File: config.mk
export PLATFORM = asap7
export DESIGN_NAME = quadrilatero_sa_scheduler
export DESIGN_NICKNAME = d
export VERILOG_FILES = /design/src/rtl/quadrilatero_sa_scheduler.sv
export SDC_FILE = /design/constraint.sdc
export NUM_CORES = 1
export LEC_CHECK = 0
export BUFFER_PORTS_ARGS = -buffer_cell BUFx4_ASAP7_75t_R
export CAP_MARGIN = 5
export CORE_UTILIZATION = 25
export CORNER = TC
export DETAILED_ROUTE_END_ITERATION = 12
export PLACE_DENSITY = 0.42
export SLEW_MARGIN = 40
export SYNTH_ARGS = -nofsm -noshare
export SYNTH_HDL_FRONTEND = slang
export SYNTH_SLANG_ARGS = --single-unit
export TNS_END_PERCENT = 20
File: constraint.sdc
# times in ps, capacitances in fF
create_clock -name clk_i -period 615 [get_ports clk_i]
set_input_delay 61.5 -clock clk_i [delete_from_list [all_inputs] [get_ports clk_i]]
set_output_delay 61.5 -clock clk_i [all_outputs]
set_load 5 [all_outputs]
File: src/rtl/quadrilatero_sa_scheduler.sv
// Systolic-array instruction scheduler with a small in-order queue and an in-flight scoreboard.
// Latency: accepted instruction to start_o is at least 1 cycle; finished_i to retire/ack is combinational.
// Backpressure: instr_ready_o drops on full queue or outside RUN; issue stalls on sa_ready_i, full scoreboard, or RAW/WAW hazard when QUADRILATERO_SCHED_HAZARD_EN is defined.

// Generic synchronous FIFO, head shown continuously, no write-to-read bypass.
// Latency: pushed word visible at dat_o the cycle after the push.
// Backpressure: full_o/empty_o come from registered pointers; push when full and pop when empty are dropped.
module quadrilatero_sa_fifo #(
    parameter int WIDTH = 8,
    parameter int DEPTH = 4
) (
    input  logic             clk_i,
    input  logic             rst_ni,
    input  logic             push_i,
    input  logic [WIDTH-1:0] dat_i,
    input  logic             pop_i,
    output logic [WIDTH-1:0] dat_o,
    output logic             full_o,
    output logic             empty_o
);
    localparam int AW = $clog2(DEPTH);

    logic [WIDTH-1:0] mem [DEPTH];
    logic [AW:0]      wr_ptr;
    logic [AW:0]      rd_ptr;

    assign empty_o = (wr_ptr == rd_ptr);
    assign full_o  = (wr_ptr[AW] != rd_ptr[AW]) && (wr_ptr[AW-1:0] == rd_ptr[AW-1:0]);
    assign dat_o   = mem[rd_ptr[AW-1:0]];

    // Storage is cleared on reset so the head reads zero before the first push.
    always_ff @(posedge clk_i or negedge rst_ni) begin
        if (!rst_ni) begin
            wr_ptr <= '0;
            rd_ptr <= '0;
            for (int i = 0; i < DEPTH; i++) mem[i] <= '0;
        end else begin
            if (push_i && !full_o) begin
                mem[wr_ptr[AW-1:0]] <= dat_i;
                wr_ptr              <= wr_ptr + (AW+1)'(1);
            end
            if (pop_i && !empty_o) rd_ptr <= rd_ptr + (AW+1)'(1);
        end
    end
endmodule

module quadrilatero_sa_scheduler #(
    parameter int N_REGS       = 8,
    parameter int ID_WIDTH     = 4,
    parameter int QUEUE_DEPTH  = 4,
    parameter int MAX_INFLIGHT = 3
) (
    input  logic                      clk_i,
    input  logic                      rst_ni,
    input  logic                      instr_valid_i,
    output logic                      instr_ready_o,
    input  logic [$clog2(N_REGS)-1:0] instr_data_reg_i,
    input  logic [$clog2(N_REGS)-1:0] instr_acc_reg_i,
    input  logic [$clog2(N_REGS)-1:0] instr_weight_reg_i,
    input  logic [3:0]                instr_sa_ctrl_i,
    input  logic [ID_WIDTH-1:0]       instr_id_i,
    input  logic                      sa_ready_i,
    output logic                      start_o,
    output logic [$clog2(N_REGS)-1:0] data_reg_o,
    output logic [$clog2(N_REGS)-1:0] acc_reg_o,
    output logic [$clog2(N_REGS)-1:0] weight_reg_o,
    output logic [3:0]                sa_ctrl_o,
    output logic [ID_WIDTH-1:0]       id_o,
    input  logic                      finished_i,
    input  logic [ID_WIDTH-1:0]       finished_instr_id_i,
    output logic                      finished_ack_o,
    output logic                      retire_valid_o,
    input  logic                      retire_ready_i,
    output logic [ID_WIDTH-1:0]       retire_id_o,
    input  logic                      flush_i,
    output logic                      flush_done_o,
    output logic                      busy_o,
    output logic                      unknown_id_o
);
    localparam int RW  = $clog2(N_REGS);
    localparam int SBW = (MAX_INFLIGHT > 1) ? $clog2(MAX_INFLIGHT) : 1;

    typedef struct packed {
        logic [RW-1:0]       data_reg;
        logic [RW-1:0]       acc_reg;
        logic [RW-1:0]       weight_reg;
        logic [3:0]          sa_ctrl;
        logic [ID_WIDTH-1:0] id;
    } instr_t;

    typedef struct packed {
        logic                vld;
        logic [ID_WIDTH-1:0] id;
        logic [RW-1:0]       acc_reg;
    } sb_entry_t;

    typedef enum logic [1:0] {IDLE, RUN, DRAIN} state_t;

    state_t    state;
    instr_t    push_dat;
    instr_t    head;
    logic      fifo_full;
    logic      fifo_empty;
    logic      issue;
    sb_entry_t sb [MAX_INFLIGHT];
    logic      free_found;
    logic      hit_found;
    logic      sb_empty;
    logic      hazard;
    logic [SBW-1:0] free_idx;
    logic [SBW-1:0] hit_idx;

    assign push_dat = '{data_reg: instr_data_reg_i, acc_reg: instr_acc_reg_i,
                        weight_reg: instr_weight_reg_i, sa_ctrl: instr_sa_ctrl_i, id: instr_id_i};

    quadrilatero_sa_fifo #(.WIDTH($bits(instr_t)), .DEPTH(QUEUE_DEPTH)) u_fifo (
        .clk_i   (clk_i),
        .rst_ni  (rst_ni),
        .push_i  (instr_valid_i && instr_ready_o),
        .dat_i   (push_dat),
        .pop_i   (issue),
        .dat_o   (head),
        .full_o  (fifo_full),
        .empty_o (fifo_empty)
    );

    // All scoreboard lookups see registered state, so a same-cycle retire cannot unblock issue.
    always_comb begin
        free_found = 1'b0;
        free_idx   = '0;
        hit_found  = 1'b0;
        hit_idx    = '0;
        sb_empty   = 1'b1;
        hazard     = 1'b0;
        for (int i = 0; i < MAX_INFLIGHT; i++) begin
            if (!sb[i].vld && !free_found) begin
                free_found = 1'b1;
                free_idx   = SBW'(i);
            end
            if (sb[i].vld && (sb[i].id == finished_instr_id_i) && !hit_found) begin
                hit_found = 1'b1;
                hit_idx   = SBW'(i);
            end
            if (sb[i].vld) sb_empty = 1'b0;
`ifdef QUADRILATERO_SCHED_HAZARD_EN
            if (sb[i].vld && ((sb[i].acc_reg == head.data_reg) ||
                              (sb[i].acc_reg == head.weight_reg) ||
                              (sb[i].acc_reg == head.acc_reg))) hazard = 1'b1;
`endif
        end
    end

    assign issue          = !fifo_empty && sa_ready_i && free_found && !hazard && (state != IDLE);
    assign instr_ready_o  = !fifo_full && (state == RUN);
    assign start_o        = issue;
    assign data_reg_o     = head.data_reg;
    assign acc_reg_o      = head.acc_reg;
    assign weight_reg_o   = head.weight_reg;
    assign sa_ctrl_o      = head.sa_ctrl;
    assign id_o           = head.id;
    assign retire_valid_o = finished_i;
    assign retire_id_o    = finished_instr_id_i;
    assign finished_ack_o = finished_i && retire_ready_i;
    assign flush_done_o   = (state == DRAIN) && fifo_empty && sb_empty;
    assign busy_o         = !fifo_empty || !sb_empty;

    always_ff @(posedge clk_i or negedge rst_ni) begin
        if (!rst_ni) begin
            state        <= IDLE;
            unknown_id_o <= 1'b0;
            for (int i = 0; i < MAX_INFLIGHT; i++) sb[i] <= '0;
        end else begin
            if (finished_ack_o) begin
                if (hit_found) sb[hit_idx].vld <= 1'b0;
                else           unknown_id_o    <= 1'b1;
            end
            // A retiring entry is still valid here, so it never collides with the allocated slot.
            if (issue) begin
                sb[free_idx].vld     <= 1'b1;
                sb[free_idx].id      <= head.id;
                sb[free_idx].acc_reg <= head.acc_reg;
            end
            case (state)
                IDLE:    state <= RUN;
                RUN:     if (flush_i) state <= DRAIN;
                DRAIN:   if (flush_done_o) state <= RUN;
                default: state <= IDLE;
            endcase
        end
    end
endmodule

Word-level counts from Yosys, hierarchy flattened
Cells that the tools add are included.
W data, S select, Z words.

storage, ports and cells
  flip-flop bits (word level) = 101
  latch bits = 0
  memory bits (writable) = 0
  ROM bits = 0
  bits of input ports = 28
  output and inout port bits = 28
  word-level logic and storage cells = 111
  memories = 0

cells by class
  add/subtract/negate cells = 2
  $mul = 0
  div/mod/pow operators = 0
  order comparisons = 7
  equality and inequality tests = 10
  shift operators = 0
  mux-type cells = 36
  bitwise operators = 5
  reduce and logical (&&, ||, !) cells = 34

operator list
  kind                   count
  $bwmux W24             4
  $mux W24               3
  $bwmux W68             1
  $demux W8 S2           4
  $mux W17               3
  $bmux W17 S2           1
  $demux W17 S2          1
  $logic_and A1 B1 Y1    21
  $mux W8                2
  $eq A4 B4 Y1           3
  $ge A3 B3 Y1 const B   4
  $not A2 Y3             4
  $mux W1                10
  $lt A3 B1 Y1 const B   3
  $logic_not A1 Y1       8
  $mux W2                4
  $mux W7                1
  $add A3 B1 Y3 const B  2
  $pmux W2 S3            1
  $ne A2 B2 Y1 const B   2
  $reduce_and A2 Y1      2
  $eq A3 B3 Y1           1
  $mux W3                1
  $eq A2 B1 Y1 const B   1
  7 further kinds        7

Logic depth before layout (Yosys ltp)
  word-level depth = 21
  gate-level depth with buffers = 8
  mapped depth without buffers = 4

Cells and area by module
From an unflattened synthesis, not the netlist that was laid out.

second synthesis, totals
  cell total of the unflattened synthesis = 523
  area total of the unflattened synthesis = 73.746 µm²

by module, submodules not included
  module                     times used  cells an instance  area an instance (µm²)  sequential area each (µm²)
  quadrilatero_sa_fifo       1           411                57.504                  28.052
  quadrilatero_sa_scheduler  1           112                16.242                  6.823

Worst setup path before layout
No wires, ideal clock.

  path type = reg2out
  start = reg u_fifo.rd_ptr[1]
  end = out acc_reg_o[2]
  arrival time = 237.3 ps
  data required time = 553.5 ps
  path slack = 316.2 ps
  stages on the path, launching flop included = 7
  buffers on the path = 3
  cells stage by stage = DFFASRHQNx1 > BUFx6f > BUFx2 > BUFx2 > NAND2x1 > OA211x2 > AO21x1

between the ends
  cells in the longest elaborated chain, start to end = 4

RTL lines
  item                                          line  text
  from (decl)                                   25    logic [AW:0] rd_ptr;
  from (signal assigned)                        42    if (pop_i && !empty_o) rd_ptr <= rd_ptr + (AW+1)'(1);
  $not A2 Y3 (not written as such)              29    assign dat_o = mem[rd_ptr[AW-1:0]];
  $bmux W17 S2                                  29
  $mux W17 (not written as such) (2 in series)  29
  to (decl)                                     65    output logic [$clog2(N_REGS)-1:0] acc_reg_o,

No other way between the ends. The select of a mux whose other input is x is not followed.

Worst setup path in the final report
  start = reg u_fifo.rd_ptr[0]
  end = out id_o[2]

between the ends
  cells in the longest elaborated chain, start to end = 4

RTL lines
  item                                          line  text
  $not A2 Y3 (not written as such)              29
  $bmux W17 S2                                  29
  $mux W17 (not written as such) (2 in series)  29
  to (decl)                                     68    output logic [ID_WIDTH-1:0] id_o,

No other way between the ends. The select of a mux whose other input is x is not followed.

==> impl_metrics.csv <==
group,metric,value,unit
placed_design,dpl_cell_area,87.13,um2
floorplanning,design.die.area,382.8,um2
clock_network,clk-insertion-delay-late,66,ps
synthesis,yosys_most_used_dff,"DFFASRHQNx1_ASAP7_75t_R",
clock_network,clkSinkCount,92,
placed_design,post-place-cells,786,
route,per_cell_routed_wire_length,2.434,um
route,route.top_layer_used,"M5",
layout,nFillCells,1428,
clock_network,ctsRootBufferMaster,"BUFx4_ASAP7_75t_R",
clock_network,cts_buffers,9,
route,drt-vias-per-instance,7.026,
route,drt_iter0_drc,87,
layout,num_antenna_cells,0,
global_route,grt_start_max_net_pins,71,
route,antenna_left,0,
run,max_cap_violations,0,
floorplanning,initial_utilization,0.2552,
sta,slew_headroom,0.4474,
sta,finalWorstPathRequiredPeriod,467.1,ps
power_and_ir_drop,power_leakage,0.05705,uW
sta,max_slew.worst_pin.slew,176.8,ps
route,drt_pass1_iterations,4,
synthesis,synthesis.area,77.14,um2
floorplanning,die_h,19.57,um
synthesis,yosys_warnings,1,
route,detail_route.wirelength,1.957,mm
power_and_ir_drop,pwr_density_cell,12530,nW/um2
layout,design.final.nets,699,
setup_path,setup.worst_path.end_class,"primary output",
clock_network,ctsResizeCount,0,
layout,drive_gt1_frac,0.2722,
setup_path,crit_path_start_kind,"flop",
clock_network,ctsHtreeMaxLevel,3,
floorplanning,chipWidth,19.57,um
sta,grt_setup_unrepaired,"false",
placed_design,dp_hpwl,1.214,mm
sta,achievable-frequency,2141,MHz
sta,fin_crit_sh,0.7595,
floorplanning,fp-row-count,64,
placed_design,io_buffer_count,55,
global_route,vias_in_the_first_global_route,5233,
synthesis,post-synth-top-area-cell,"DFFASRHQNx1_ASAP7_75t_R",
layout,finalInstanceArea,89.01,um2
route,dr_wl_m3,985,um
power_and_ir_drop,power.ir.vdd_worst,2.793,mV
setup_path,crit_arrival,406,ps
sta,fin_skew,4.700,ps
layout,final-instance-count-excl-fill,804,
global_route,gr-total-overflow,0,
floorplanning,coreArea,302.3,um2
setup_path,critPathRequiredTime,554,ps
synthesis,synth_async_sr_flop_share,1.000,
synthesis,syn-instance-count,554,
clock_network,postCtsHoldBufs,0,
route,route.detailed.drc,0,
min_path,hp-class,"primary input to asynchronous set/reset pin",
floorplanning,pin_count,56,
route,m2_wire_length,791,um
outcome,status,"finished clean",
layout,utilization,0.2944,
clock_network,postCtsSetupRepairBufs,0,
clock_network,clockBufferDepth,2,
synthesis,synth_seq_cells,92,
sta,final-hold-violation-count,0,
global_route,first_pass_grt_wire_length,2.942,mm
placed_design,gp_congestion,0.5227,
clock_network,cts_tree,"built",
synthesis,yosys.area.top_type_share,0.4521,
global_route,groute.usage.overall,0.06208,
setup_path,critical_path_class,"flop to primary output",
route,via_count,5649,
sta,setup_viol,0,
clock_network,clk_transition_reported_paths,30,ps
route,route.m4.wl,128,um
sta,slew_limit_fails,0,
synthesis,synth_top_cells_by_area,"DFFASRHQNx1_ASAP7_75t_R 45%, AO21x1_ASAP7_75t_R 8.1%, AND4x1_ASAP7_75t_R 7.4%",
synthesis,post_synth_num_cell_types,30,
sta,fin_setup_tns,0,ps
layout,layout_overhead_on_the_synthesized_area,15.38,%
setup_path,critPathMaxFanout,20,
synthesis,synth.avg_cell_area,0.1392,um2
synthesis,sequential_cell_area_fraction_in_the_yosys_report,0.4521,
[area by class of cell]
type / count / area [um2] / area share
Clock buffer: 11 / 1.196 / 0.01343
Clock inverter: 5 / 0.4228 / 0.004750
Timing Repair Buffer: 64 / 6.882 / 0.07731
Tap cell: 128 / 3.732 / 0.04193
Inverter: 93 / 4.068 / 0.04570
Multi-Input combinational cell: 319 / 33.81 / 0.3799
Sequential cell: 92 / 34.88 / 0.3918
Tie cell: 92 / 4.024 / 0.04521
[cells in the mapped netlist, types with 3 or more instances]
| master | n |
|---|---|
| NOR2x1_ASAP7_75t_R | 19 |
| AO21x1_ASAP7_75t_R | 71 |
| OR5x1_ASAP7_75t_R | 6 |
| XOR2x2_ASAP7_75t_R | 5 |
| AO21x2_ASAP7_75t_R | 20 |
| INVx1_ASAP7_75t_R | 93 |
| AND4x1_ASAP7_75t_R | 56 |
| DFFASRHQNx1_ASAP7_75t_R | 92 |
| OR4x1_ASAP7_75t_R | 18 |
| AO31x2_ASAP7_75t_R | 9 |
| XNOR2x2_ASAP7_75t_R | 15 |
| AND3x1_ASAP7_75t_R | 11 |
| OA21x2_ASAP7_75t_R | 31 |
| BUFx2_ASAP7_75t_R | 40 |
| OR3x1_ASAP7_75t_R | 3 |
| AND2x2_ASAP7_75t_R | 5 |
| BUFx6f_ASAP7_75t_R | 4 |
| OA211x2_ASAP7_75t_R | 17 |
| NAND2x1_ASAP7_75t_R | 24 |
[cell usage in the layout (no fill, tap or decap)]
| cell type | instances |
|---|---|
| NAND3x1_ASAP7_75t_R | 2 |
| BUFx4f_ASAP7_75t_R | 1 |
| AO22x1_ASAP7_75t_R | 1 |
| AO21x2_ASAP7_75t_R | 20 |
| INVx3_ASAP7_75t_R | 3 |
| BUFx6f_ASAP7_75t_R | 1 |
| BUFx10_ASAP7_75t_R | 3 |
| NAND2x1_ASAP7_75t_R | 24 |
| AO31x2_ASAP7_75t_R | 9 |
| AND2x2_ASAP7_75t_R | 5 |
| OAI21x1_ASAP7_75t_R | 1 |
| AND5x1_ASAP7_75t_R | 1 |
| AND5x2_ASAP7_75t_R | 1 |
| BUFx12_ASAP7_75t_R | 1 |
| BUFx4_ASAP7_75t_R | 65 |
| INVx4_ASAP7_75t_R | 1 |
| NOR2x1_ASAP7_75t_R | 19 |
| AND3x2_ASAP7_75t_R | 1 |
| OA211x2_ASAP7_75t_R | 17 |
| OA21x2_ASAP7_75t_R | 31 |
| TIEHIx1_ASAP7_75t_R | 92 |
| BUFx2_ASAP7_75t_R | 1 |
| XNOR2x1_ASAP7_75t_R | 2 |
| OR5x1_ASAP7_75t_R | 6 |
| INVx6_ASAP7_75t_R | 1 |
| DFFASRHQNx1_ASAP7_75t_R | 92 |
| AND4x1_ASAP7_75t_R | 56 |
| INVx1_ASAP7_75t_R | 93 |
| OR3x1_ASAP7_75t_R | 3 |
| AND3x1_ASAP7_75t_R | 11 |
| XOR2x2_ASAP7_75t_R | 5 |
| AO21x1_ASAP7_75t_R | 71 |
| XNOR2x2_ASAP7_75t_R | 15 |
| BUFx3_ASAP7_75t_R | 3 |
| OR4x1_ASAP7_75t_R | 18 |
[layer usage]
| metal | global-route usage | vias up |
|---|---|---|
| M7 | 0 | - |
| M6 | 0 | 0 |
| M5 | 0.01514 | 0 |
| M4 | 0.01532 | 41 |
| M3 | 0.1279 | 289 |
| M2 | 0.1434 | 3293 |
| M1 | - | 2026 |
[power by group]
group | switching [uW] | internal, uW
clock | 64.3 | 38.8
sequential | 56.0 | 293
combinational | 363 | 300
[final timing paths]
check	slack (ps)	endpoint	cells past startpoint	start
max	148	id_o[2]	5	u_fifo.rd_ptr[0]
min	4	unknown_id_o	1	rst_ni
max reg2reg	228	u_fifo.mem[32]	5	u_fifo.rd_ptr[0]
min reg2reg	68	unknown_id_o	2	unknown_id_o
max in group asynchronous	465	u_fifo.mem[47]	2	rst_ni
min in group clk_i	21	state[1]	2	flush_i
[worst max-delay path, cell delays in order, from the launching register on]
cell,delay (ps)
DFFASRHQNx1_ASAP7_75t_R,58
BUFx3_ASAP7_75t_R,42
INVx1_ASAP7_75t_R,72
OA211x2_ASAP7_75t_R,71
AO21x1_ASAP7_75t_R,42
BUFx4_ASAP7_75t_R,45
[through the flow]
step | hold WS (ps) | setup WS (ps) | total power [uW]
2_1_floorplan | 40.34 | 316.2 | 895.1
3_3_place_gp | 68.24 | 218.1 | 995.3
3_5_place_dp | 69.65 | 214.5 | 1011
4_1_cts | 4.783 | 145.0 | 1114
5_1_grt | 0.9893 | 123.2 | 1158
6_report | 3.824 | 147.9 | 1115
[flip-flops by register name, indices dropped and copies added, names as in the netlist]
register       cells
sb                15
state              2
u_fifo.mem        68
u_fifo.rd_ptr      3
u_fifo.wr_ptr      3
unknown_id_o       1
[cell families after synthesis]
kind of cell,count (synthesis),share of synthesized area
AO/OA/AOI/OAI,150,0.2041
flip-flops,92,0.4521
XOR/XNOR,22,0.04612
AND/OR/NAND/NOR,147,0.1881
buffers and inverters,142,0.1091
other,1,0.0005670
No activity file was read; power rests on OpenSTA's default activity.
